==> src/rtl/cpu_pipe_pkg.sv <==
// Shared types and limits for the in-order pipeline hazard controller.
// Holds the FSM state encoding, instruction classes and parameter ranges.
package cpu_pipe_pkg;

    typedef enum logic [2:0] {
        IDLE     = 3'd0,
        RUN      = 3'd1,
        FLUSH    = 3'd2,
        BR_WAIT  = 3'd3,
        MEM_WAIT = 3'd4
    } state_e;

    typedef enum logic [2:0] {
        CLS_ALU    = 3'd0,
        CLS_JUMP   = 3'd1,
        CLS_BRANCH = 3'd2,
        CLS_LOAD   = 3'd3,
        CLS_STORE  = 3'd4
    } iclass_e;

    localparam int HAZ_DEPTH_MIN  = 1;
    localparam int HAZ_DEPTH_MAX  = 4;
    localparam int PENALTY_MIN    = 1;
    localparam int PENALTY_MAX    = 7;
    localparam int BR_RES_LAT_MAX = 3;
    localparam int CNT_W          = 3;

    // Class flags are nominally one-hot; if several are set, jump wins, then branch, load, store.
    function automatic iclass_e decode_class(input logic is_jump, input logic is_branch,
                                             input logic is_load, input logic is_store);
        if (is_jump)   return CLS_JUMP;
        if (is_branch) return CLS_BRANCH;
        if (is_load)   return CLS_LOAD;
        if (is_store)  return CLS_STORE;
        return CLS_ALU;
    endfunction

endpackage

==> src/rtl/hazard_cmp.sv <==
// Read-after-write comparator: flags a decode-stage source register that a
// downstream stage is about to write. Register 0 never creates a dependency.
module hazard_cmp
    import cpu_pipe_pkg::*;
#(
    parameter int REG_W     = 5,
    parameter int HAZ_DEPTH = 2
) (
    input  logic                       dec_valid,
    input  logic [REG_W-1:0]           dec_rs1,
    input  logic [REG_W-1:0]           dec_rs2,
    input  logic                       dec_use_rs1,
    input  logic                       dec_use_rs2,
    input  logic [HAZ_DEPTH*REG_W-1:0] stg_rd,
    input  logic [HAZ_DEPTH-1:0]       stg_rd_we,
    output logic                       dep
);

    if (HAZ_DEPTH < HAZ_DEPTH_MIN || HAZ_DEPTH > HAZ_DEPTH_MAX) begin : g_bad_depth
        $error("hazard_cmp: HAZ_DEPTH must be within 1..4");
    end

    logic any_match;

    always_comb begin
        any_match = 1'b0;
        for (int i = 0; i < HAZ_DEPTH; i++) begin
            if (stg_rd_we[i] && (stg_rd[i*REG_W +: REG_W] != '0) &&
                ((dec_use_rs1 && (stg_rd[i*REG_W +: REG_W] == dec_rs1)) ||
                 (dec_use_rs2 && (stg_rd[i*REG_W +: REG_W] == dec_rs2)))) begin
                any_match = 1'b1;
            end
        end
    end

    assign dep = dec_valid & any_match;

endmodule

==> src/rtl/pipe_hazard_ctrl.sv <==
// Pipeline hazard/stall controller beside decode: RAW stalls, jump/branch flushes,
// load/store memory waits, one posted store and a saturating stall-cycle counter.
module pipe_hazard_ctrl
    import cpu_pipe_pkg::*;
#(
    parameter int REG_W       = 5,
    parameter int HAZ_DEPTH   = 2,
    parameter int JMP_PENALTY = 2,
    parameter int BR_RES_LAT  = 1,
    parameter int BR_PENALTY  = 2,
    parameter int MEM_MIN     = 2
) (
    input  logic                       clk,
    input  logic                       rst,
    input  logic                       dec_valid,
    input  logic [REG_W-1:0]           dec_rs1,
    input  logic [REG_W-1:0]           dec_rs2,
    input  logic                       dec_use_rs1,
    input  logic                       dec_use_rs2,
    input  logic                       dec_is_jump,
    input  logic                       dec_is_branch,
    input  logic                       dec_is_load,
    input  logic                       dec_is_store,
    input  logic [HAZ_DEPTH*REG_W-1:0] stg_rd,
    input  logic [HAZ_DEPTH-1:0]       stg_rd_we,
    input  logic                       br_taken,
    input  logic                       mem_busy,
    output logic                       en_fetch,
    output logic                       en_decode,
    output logic                       en_exec,
    output logic                       en_wb,
    output logic                       en_regs,
    output logic                       en_addr,
    output logic                       bubble,
    output logic                       flush,
    output logic                       wr_pending,
    output logic [2:0]                 state,
    output logic [15:0]                stall_cycles
);

    if (JMP_PENALTY < PENALTY_MIN || JMP_PENALTY > PENALTY_MAX ||
        BR_PENALTY  < PENALTY_MIN || BR_PENALTY  > PENALTY_MAX ||
        MEM_MIN     < PENALTY_MIN || MEM_MIN     > PENALTY_MAX ||
        BR_RES_LAT  < PENALTY_MIN || BR_RES_LAT  > BR_RES_LAT_MAX) begin : g_bad_penalty
        $error("pipe_hazard_ctrl: penalty/latency parameter out of range");
    end

    logic               dep;
    iclass_e            cls;
    state_e             state_q;
    logic [CNT_W-1:0]   cnt_q;
    logic               wr_pending_q, wr_pending_d;
    logic [15:0]        stall_q, stall_d;
    logic               store_acc, mem_leave;

    hazard_cmp #(.REG_W(REG_W), .HAZ_DEPTH(HAZ_DEPTH)) u_hazard_cmp (
        .dec_valid   (dec_valid),
        .dec_rs1     (dec_rs1),
        .dec_rs2     (dec_rs2),
        .dec_use_rs1 (dec_use_rs1),
        .dec_use_rs2 (dec_use_rs2),
        .stg_rd      (stg_rd),
        .stg_rd_we   (stg_rd_we),
        .dep         (dep)
    );

    assign cls = dec_valid ? decode_class(dec_is_jump, dec_is_branch, dec_is_load, dec_is_store)
                           : CLS_ALU;

    always_ff @(posedge clk or negedge rst) begin
        if (!rst) begin
            state_q <= IDLE;
            cnt_q   <= '0;
        end else begin
            unique case (state_q)
                IDLE: state_q <= RUN;
                RUN: begin
                    if (!dep) begin
                        case (cls)
                            CLS_JUMP:   begin state_q <= FLUSH;    cnt_q <= CNT_W'(JMP_PENALTY); end
                            CLS_BRANCH: begin state_q <= BR_WAIT;  cnt_q <= CNT_W'(BR_RES_LAT);  end
                            CLS_LOAD:   begin state_q <= MEM_WAIT; cnt_q <= CNT_W'(MEM_MIN);     end
                            CLS_STORE: begin
                                if (wr_pending_q) begin
                                    state_q <= MEM_WAIT;
                                    cnt_q   <= CNT_W'(MEM_MIN);
                                end
                            end
                            default: ;
                        endcase
                    end
                end
                FLUSH: begin
                    cnt_q <= cnt_q - 1'b1;
                    if (cnt_q <= CNT_W'(1)) state_q <= RUN;
                end
                BR_WAIT: begin
                    cnt_q <= cnt_q - 1'b1;
                    // br_taken is only meaningful on the last resolution cycle
                    if (cnt_q <= CNT_W'(1)) begin
                        if (br_taken) begin
                            state_q <= FLUSH;
                            cnt_q   <= CNT_W'(BR_PENALTY);
                        end else begin
                            state_q <= RUN;
                        end
                    end
                end
                MEM_WAIT: begin
                    if (cnt_q != '0) cnt_q <= cnt_q - 1'b1;
                    if (mem_leave) state_q <= RUN;
                end
                default: state_q <= IDLE;
            endcase
        end
    end

    always_comb begin
        en_fetch  = 1'b0;
        en_decode = 1'b0;
        en_exec   = 1'b0;
        en_wb     = 1'b0;
        en_regs   = 1'b0;
        en_addr   = 1'b0;
        bubble    = 1'b0;
        flush     = 1'b0;
        unique case (state_q)
            RUN: begin
                en_exec = 1'b1;
                en_wb   = 1'b1;
                en_regs = 1'b1;
                en_addr = 1'b1;
                if (dep) begin
                    bubble = 1'b1;
                end else begin
                    en_fetch  = 1'b1;
                    en_decode = 1'b1;
                end
            end
            FLUSH: begin
                flush    = 1'b1;
                en_fetch = 1'b1;
                en_exec  = 1'b1;
                en_wb    = 1'b1;
            end
            BR_WAIT: begin
                en_exec = 1'b1;
                en_wb   = 1'b1;
            end
            MEM_WAIT: begin
                en_wb   = 1'b1;
                en_regs = 1'b1;
            end
            default: ;
        endcase
    end

    assign store_acc = (state_q == RUN) && !dep && (cls == CLS_STORE) && !wr_pending_q;
    assign mem_leave = (state_q == MEM_WAIT) && (cnt_q <= CNT_W'(1)) && !mem_busy;

    always_comb begin
        wr_pending_d = wr_pending_q;
        if (store_acc)                  wr_pending_d = 1'b1;
        else if (!mem_busy || mem_leave) wr_pending_d = 1'b0;

        stall_d = stall_q;
        if ((!en_fetch || flush) && (stall_q != 16'hFFFF)) stall_d = stall_q + 16'd1;
    end

    always_ff @(posedge clk or negedge rst) begin
        if (!rst) begin
            wr_pending_q <= 1'b0;
            stall_q      <= '0;
        end else begin
            wr_pending_q <= wr_pending_d;
            stall_q      <= stall_d;
        end
    end

    assign wr_pending   = wr_pending_q;
    assign stall_cycles = stall_q;
    assign state        = state_q;

endmodule

==> config.mk <==
export PLATFORM = asap7
export DESIGN_NAME = pipe_hazard_ctrl
export DESIGN_NICKNAME = d
export VERILOG_FILES = /design/src/rtl/cpu_pipe_pkg.sv /design/src/rtl/hazard_cmp.sv /design/src/rtl/pipe_hazard_ctrl.sv
export SDC_FILE = /design/constraint.sdc
export NUM_CORES = 1
export LEC_CHECK = 0
export ABC_AREA = 1
export BUFFER_PORTS_ARGS = -buffer_cell BUFx2_ASAP7_75t_R
export CELL_PAD_IN_SITES_DETAIL_PLACEMENT = 0
export CELL_PAD_IN_SITES_GLOBAL_PLACEMENT = 2
export CORE_UTILIZATION = 38
export CORNER = TC
export DETAILED_ROUTE_END_ITERATION = 10
export GPL_TIMING_DRIVEN = 0
export HOLD_SLACK_MARGIN = 5.0
export PLACE_DENSITY_LB_ADDON = 0.1
export SKIP_LAST_GASP = 1
export SYNTH_ARGS = -nofsm -noshare
export SYNTH_HDL_FRONTEND = slang
export SYNTH_SLANG_ARGS = --single-unit
==> constraint.sdc <==
# times in ps, capacitances in fF
create_clock -name clk -period 940 [get_ports clk]
set_clock_uncertainty 5 [all_clocks]
set_input_delay 47 -clock clk [delete_from_list [all_inputs] [get_ports clk]]
set_output_delay 47 -clock clk [all_outputs]
set_load 0.5 [all_outputs]
# [Yosys cells after proc, flatten, opt, wreduce, memory -nomap -nowiden]
# Cells that the tools add are included.
[op_classes] mul=0 shifts=0 n_lt_le_gt_ge=1 n_bitwise=1 div=0 eq_ne=21 n_reduce_logical=34 muxes=48 add_sub_neg=2
[ops] operator="two-way mux 3 bit" count=19
[ops] operator="one-hot mux 3 bit (4 select lines)" count=2
[ops] operator="two-way mux 1 bit" count=23
[ops] operator="== test 5 bit" count=4
[ops] operator="adder 16 x 1 -> 16 bit (second input constant)" count=1
[ops] operator="!= test 16 bit (second input constant)" count=1
[ops] operator="one-hot mux 3 bit (5 select lines)" count=1
[ops] operator="logical AND 1 bit" count=14
[ops] operator="== test 3 x 2 -> 1 bit (second input constant)" count=4
[ops] operator="!= test 2 bit (second input constant)" count=5
[ops] operator="nonzero test 5 bit" count=2
[ops] operator="one-hot mux 3 bit (3 select lines)" count=1
[ops] operator="== test 3 x 1 -> 1 bit (second input constant)" count=2
[ops] operator="== test 3 bit (second input constant)" count=2
[ops] operator="AND reduction 6 bit" count=1
[ops] operator="!= test 5 x 1 -> 1 bit (second input constant)" count=1
[ops] operator="AND reduction 5 bit" count=1
[ops] operator="zero test 1 bit" count=4
[ops] operator="logical OR 1 bit" count=4
[ops] operator="!= test 4 x 2 -> 1 bit (second input constant)" count=1
[ops] operator="nonzero test 4 bit" count=1
[ops] operator="OR reduction 2 bit" count=2
[ops] operator="OR reduction 4 bit" count=1
[ops] operator="less-or-equal comparator 3 x 1 -> 1 bit (second input constant)" count=1
[ops] operator="9 further kinds" count=9
[totals] ramBits=0 rom_bits=0 reg_bits=23 latchBits=0 in_bits=33 mem_count=0 wordCells=111

# [Logic depth before layout (Yosys ltp)]
[depth] depth_word=17 ltp_mapped=12

# [Cells and area by module]
# Synthesis repeated with hierarchy kept, for this count alone.
[unflattened] hier_cells=271 hier_area_um2=34.409
[by_module_without_submodules] module="pipe_hazard_ctrl" seq_area_each_um2=8.719 area_each_um2=28.271 cells_each=225 instances=1
[by_module_without_submodules] module="hazard_cmp" seq_area_each_um2=0.000 area_each_um2=6.138 cells_each=46 instances=1

# [Worst setup path before layout]
# Ideal clock, no wire load.
[synth_timing] kind="reg-to-reg" start="register stall_q[0] (netlist: stall_cycles[0])" end="register stall_q[7] (netlist: stall_cycles[7])" period_less_slack_ps=313.5 required_ps=926.3 slack_ps=626.5 path_stages_with_launch=11 arrival_ps=299.8 cell_sequence="DFFASRHQNx1 > NOR2x1 > NAND2x2 > NOR3x1 > NAND3x1 > NOR3x1 > NAND3x2 > NOR2x1 > BUFx6f > OAI21x1 > NAND2x2"
[synth_via] elab_chain_cells=2
[synth_rtl] element="start, declared" line_no="pipe_hazard_ctrl.sv:53" rtl="logic [15:0] stall_q, stall_d;"
[synth_rtl] element="start signal, assigned" line_no="pipe_hazard_ctrl.sv:176" rtl="stall_q <= stall_d;"
[synth_rtl] element="branches (longest 2 deep; another with adder 16 x 1 -> 16 bit)"
# Parallel ways; which one is timed is not known.
# A chain may end at the register's enable or synchronous reset.

# [Worst setup path after layout]
[layout_timing] start="input port stg_rd[5]" end="output port en_decode"
[layout_via] elab_chain_cells=8
[layout_rtl] element="start, declared" line_no="pipe_hazard_ctrl.sv:24" rtl="input logic [HAZ_DEPTH*REG_W-1:0] stg_rd,"
[layout_rtl] element="== test 5 bit, on equally long branches" line_no="hazard_cmp.sv:29, hazard_cmp.sv:30"
[layout_rtl] element="logical AND 1 bit, on equally long branches" line_no="hazard_cmp.sv:29, hazard_cmp.sv:30"
[layout_rtl] element="logical OR 1 bit" line_no="hazard_cmp.sv:29" rtl="((dec_use_rs1 && (stg_rd[i*REG_W +: REG_W] == dec_rs1)) ||"
[layout_rtl] element="logical AND 1 bit (*)" line_no="hazard_cmp.sv:28" rtl="if (stg_rd_we[i] && (stg_rd[i*REG_W +: REG_W] != '0) &&"
[layout_rtl] element="two-way mux 1 bit (*)" line_no="hazard_cmp.sv:28"
[layout_rtl] element="AND 1 bit (*)" line_no="hazard_cmp.sv:36" rtl="assign dep = dec_valid & any_match;"
[layout_rtl] element="two-way mux 1 bit (*)" line_no="pipe_hazard_ctrl.sv:133" rtl="if (dep) begin"
[layout_rtl] element="two-way mux 1 bit (*)" line_no="pipe_hazard_ctrl.sv:127" rtl="unique case (state_q)"
[layout_rtl] element="end, declared" line_no="pipe_hazard_ctrl.sv:29" rtl="output logic en_decode,"
# Mark *: on every way between the ends. The rest lies on a longest branch, timed or not.

==> results.ini <==
[clock_network]
clock_path_buffers=2
clk_latency_ps=52
htree_num_levels=1
clk_pin_slew_worst_paths_ps=47
cts_resized=0
cts_sinks=23
cts_hold_buf=1
cts_setup_buffers=0
cts_made_buffers=3
cts_root_buf=BUFx2
cts_tree=done

[power]
power.switching_uw=101
irDropWorstVdd_uv=1470
finalPower_uw=207
p_seq_share_pct=22.9
pwr_density_cell_mw_per_mm2=4550
p_sw_share_pct=48.8
power_leakage_uw=0.0329
p_clk_share_pct=8.6
p_int_uw=106
pwr-share-comb_pct=68.6

[layout]
final_area_um2=45.4
final_cells=459
final_nets=421
final_common_cell=BUFx2
final_util_pct=47.3
n_antenna_cell=0
final_cell_mix=BUFx2, INVx1, NOR2x1
syn_to_final_growth_pct=20.9
drive_gt1_share_pct=33.3

[sta]
setup_viol=0
tightest_slew_ps=117
hold_viol=0
rsz0062_at_grt=false
slew_violations=0
fin_crit_ps=357
fin_tns_setup_ps=0
slew_headroom_pct=63.3
period_share_pct=37.9
fmaxAchievable_ghz=2.80

[die]
initial_core_util_pct=39.1
fp.dieH_um=11.9
rows=36
core_area_um2=96.1
die_area_um2=143
die_w_um=11.9
io_pins=61

[critical_path]
path_cells=BUFx2 -> INVx2 -> NAND2x1 -> NAND2x1 -> NOR2x1 -> NAND3x1 -> AOI21x1 -> OAI21x1 -> NAND2x2 -> INVx3 -> BUFx12f -> BUFx2
critPathTopFamily=buffers and inverters
cp.arrival_ps=305
critical_path_class=input port to output pin
slowest_delay_ps=58
startpoint_type=input port
required_ps=888
crit_fanout=10
endpoint_kind=output pin
path_buf_inv=5
slowest_stage=OAI21x1

[yosys]
synthCells=301
yosys.area_share.simple_pct=39.0
postSynthAreaPerCell_um2=0.125
ys.flop_type=DFFASRHQNx1
synth_area_leader_cell=DFFASRHQNx1
ys_warn_count=1
postSynthRegisterBits=23
async_flop_share_pct=100
seq_area_frac_synth_pct=23.2
synth_fa_ha_area_share_pct=0
yosysTopAreaCellShare_pct=23.2
ys_types=30
synth_compound_gate_area_share_pct=19.0
syn-cell-area_um2=37.5
synth_xor_area_share_pct=8.70
synth_comb_area_leader=simple AND/OR/NAND/NOR gates
synth_area_leaders=DFFASRHQNx1, NOR2x1, NAND3x1

[placement]
portBuffers=59
placed_area_um2=44.9
dpl.hpwl_um=619
place.gp.congestion=0.501
place_inst=454

[route]
antenna_left=0
via_per_inst=5.78
dr.pass1.iters=2
drc=0
routed_wl_um=722
via_count=2652
drtIter0Drc=34
avgRoutedWirePerCell_um=1.57

[global_route]
grt_max_degree=24
grt_overflow=0
grt_pass1_wl_um=1190
grt_usage_pct=6.48
grt_pass1_vias=2726

[job]
maxCapViolCount=0

[worst_hold_path]
hold_path.class=input port to flop

[status]
status=completed

-- worst register-to-register path: cells and delay by family, from the launching register on --
kind / cells / stage delay, ps
simple gates: 8 / 204
buf+inv: 1 / 36
flops: 1 / 84
-- stage by stage --
step	hold slack [ps]	setup WS [ps]
2_1_floorplan	20.8	626
3_3_place_gp	51.3	581
3_5_place_dp	51.7	581
4_1_cts	5.53	580
5_1_grt	5.20	570
6_report	6.81	583
-- final cells by class --
class | count | area [um^2]
inverters | 58 | 2.76
well taps | 72 | 2.10
repair buffers | 60 | 4.37
multi-input cells | 212 | 25.0
tie cells | 23 | 1.01
flip-flops and latches | 23 | 8.72
clock buffers | 4 | 0.423
plain buffers | 7 | 0.991
fillers | 564 | 50.7
-- metal layers --
metal  share of wire [%]  vias up  GRT usage [%]  routed length, um
M4                   6.9       31           2.42                 50
M5                   4.3        0           1.49                 31
M2                    41     1440           14.3                296
M3                    48       82           13.3                345
M1                     -     1099              -                  -
M6                     0        0              0                  0
M7                     0        -              0                  0
-- synth_stat cells, types with 3 or more instances --
cell	n
NAND3x1	17
AND2x2	12
XOR2x2	9
XNOR2x2	7
INVx2	13
OAI22x1	3
NAND2x2	10
NOR3x1	11
XNOR2x1	4
NAND2x1	18
AND3x1	13
OR3x1	4
NOR2x1	40
AOI21x1	22
BUFx6f	4
NAND3x2	3
AOI22x1	3
OAI21x1	21
AO21x1	9
INVx1	44
DFFASRHQNx1	23
-- registers in the layout (all words and copies together) (netlist names) --
signal and cells:
stall_cycles 16, cnt_q 3, state 3, wr_pending 1
-- final timing paths --
kind	startpoint	to	slack (ps)	cells past startpoint
min reg2reg	stall_cycles[14]	stall_cycles[14]	49	1
min in group asynchronous	rst	wr_pending	13	2
max	stg_rd[5]	en_decode	583	12
max in group asynchronous	rst	cnt_q[2]	886	2
min	mem_busy	wr_pending	7	2
max reg2reg	stall_cycles[0]	stall_cycles[12]	593	9
-- power by group through the flow --
stage | registers (uW) | logic, uW | clock network, uW
floorplan | 47.3 | 115 | 0
detailed placement | 48.4 | 143 | 0
global placement | 48.4 | 143 | 0
global route | 48.1 | 150 | 18.6
finish | 47.2 | 142 | 17.7
CTS | 47.4 | 144 | 18.0
-- kinds of logic (layout without fill, tap and decap cells) --
logic type                Yosys count  in the layout
buffers and inverters              65            129
other                               1             23
and+or+nand+nor                   130            130
xor gates and xnor gates           20             20
DFF                                23             23
AOI/OAI and AO/OA                  62             62
Note: power is estimated with default switching activity, not from simulation.
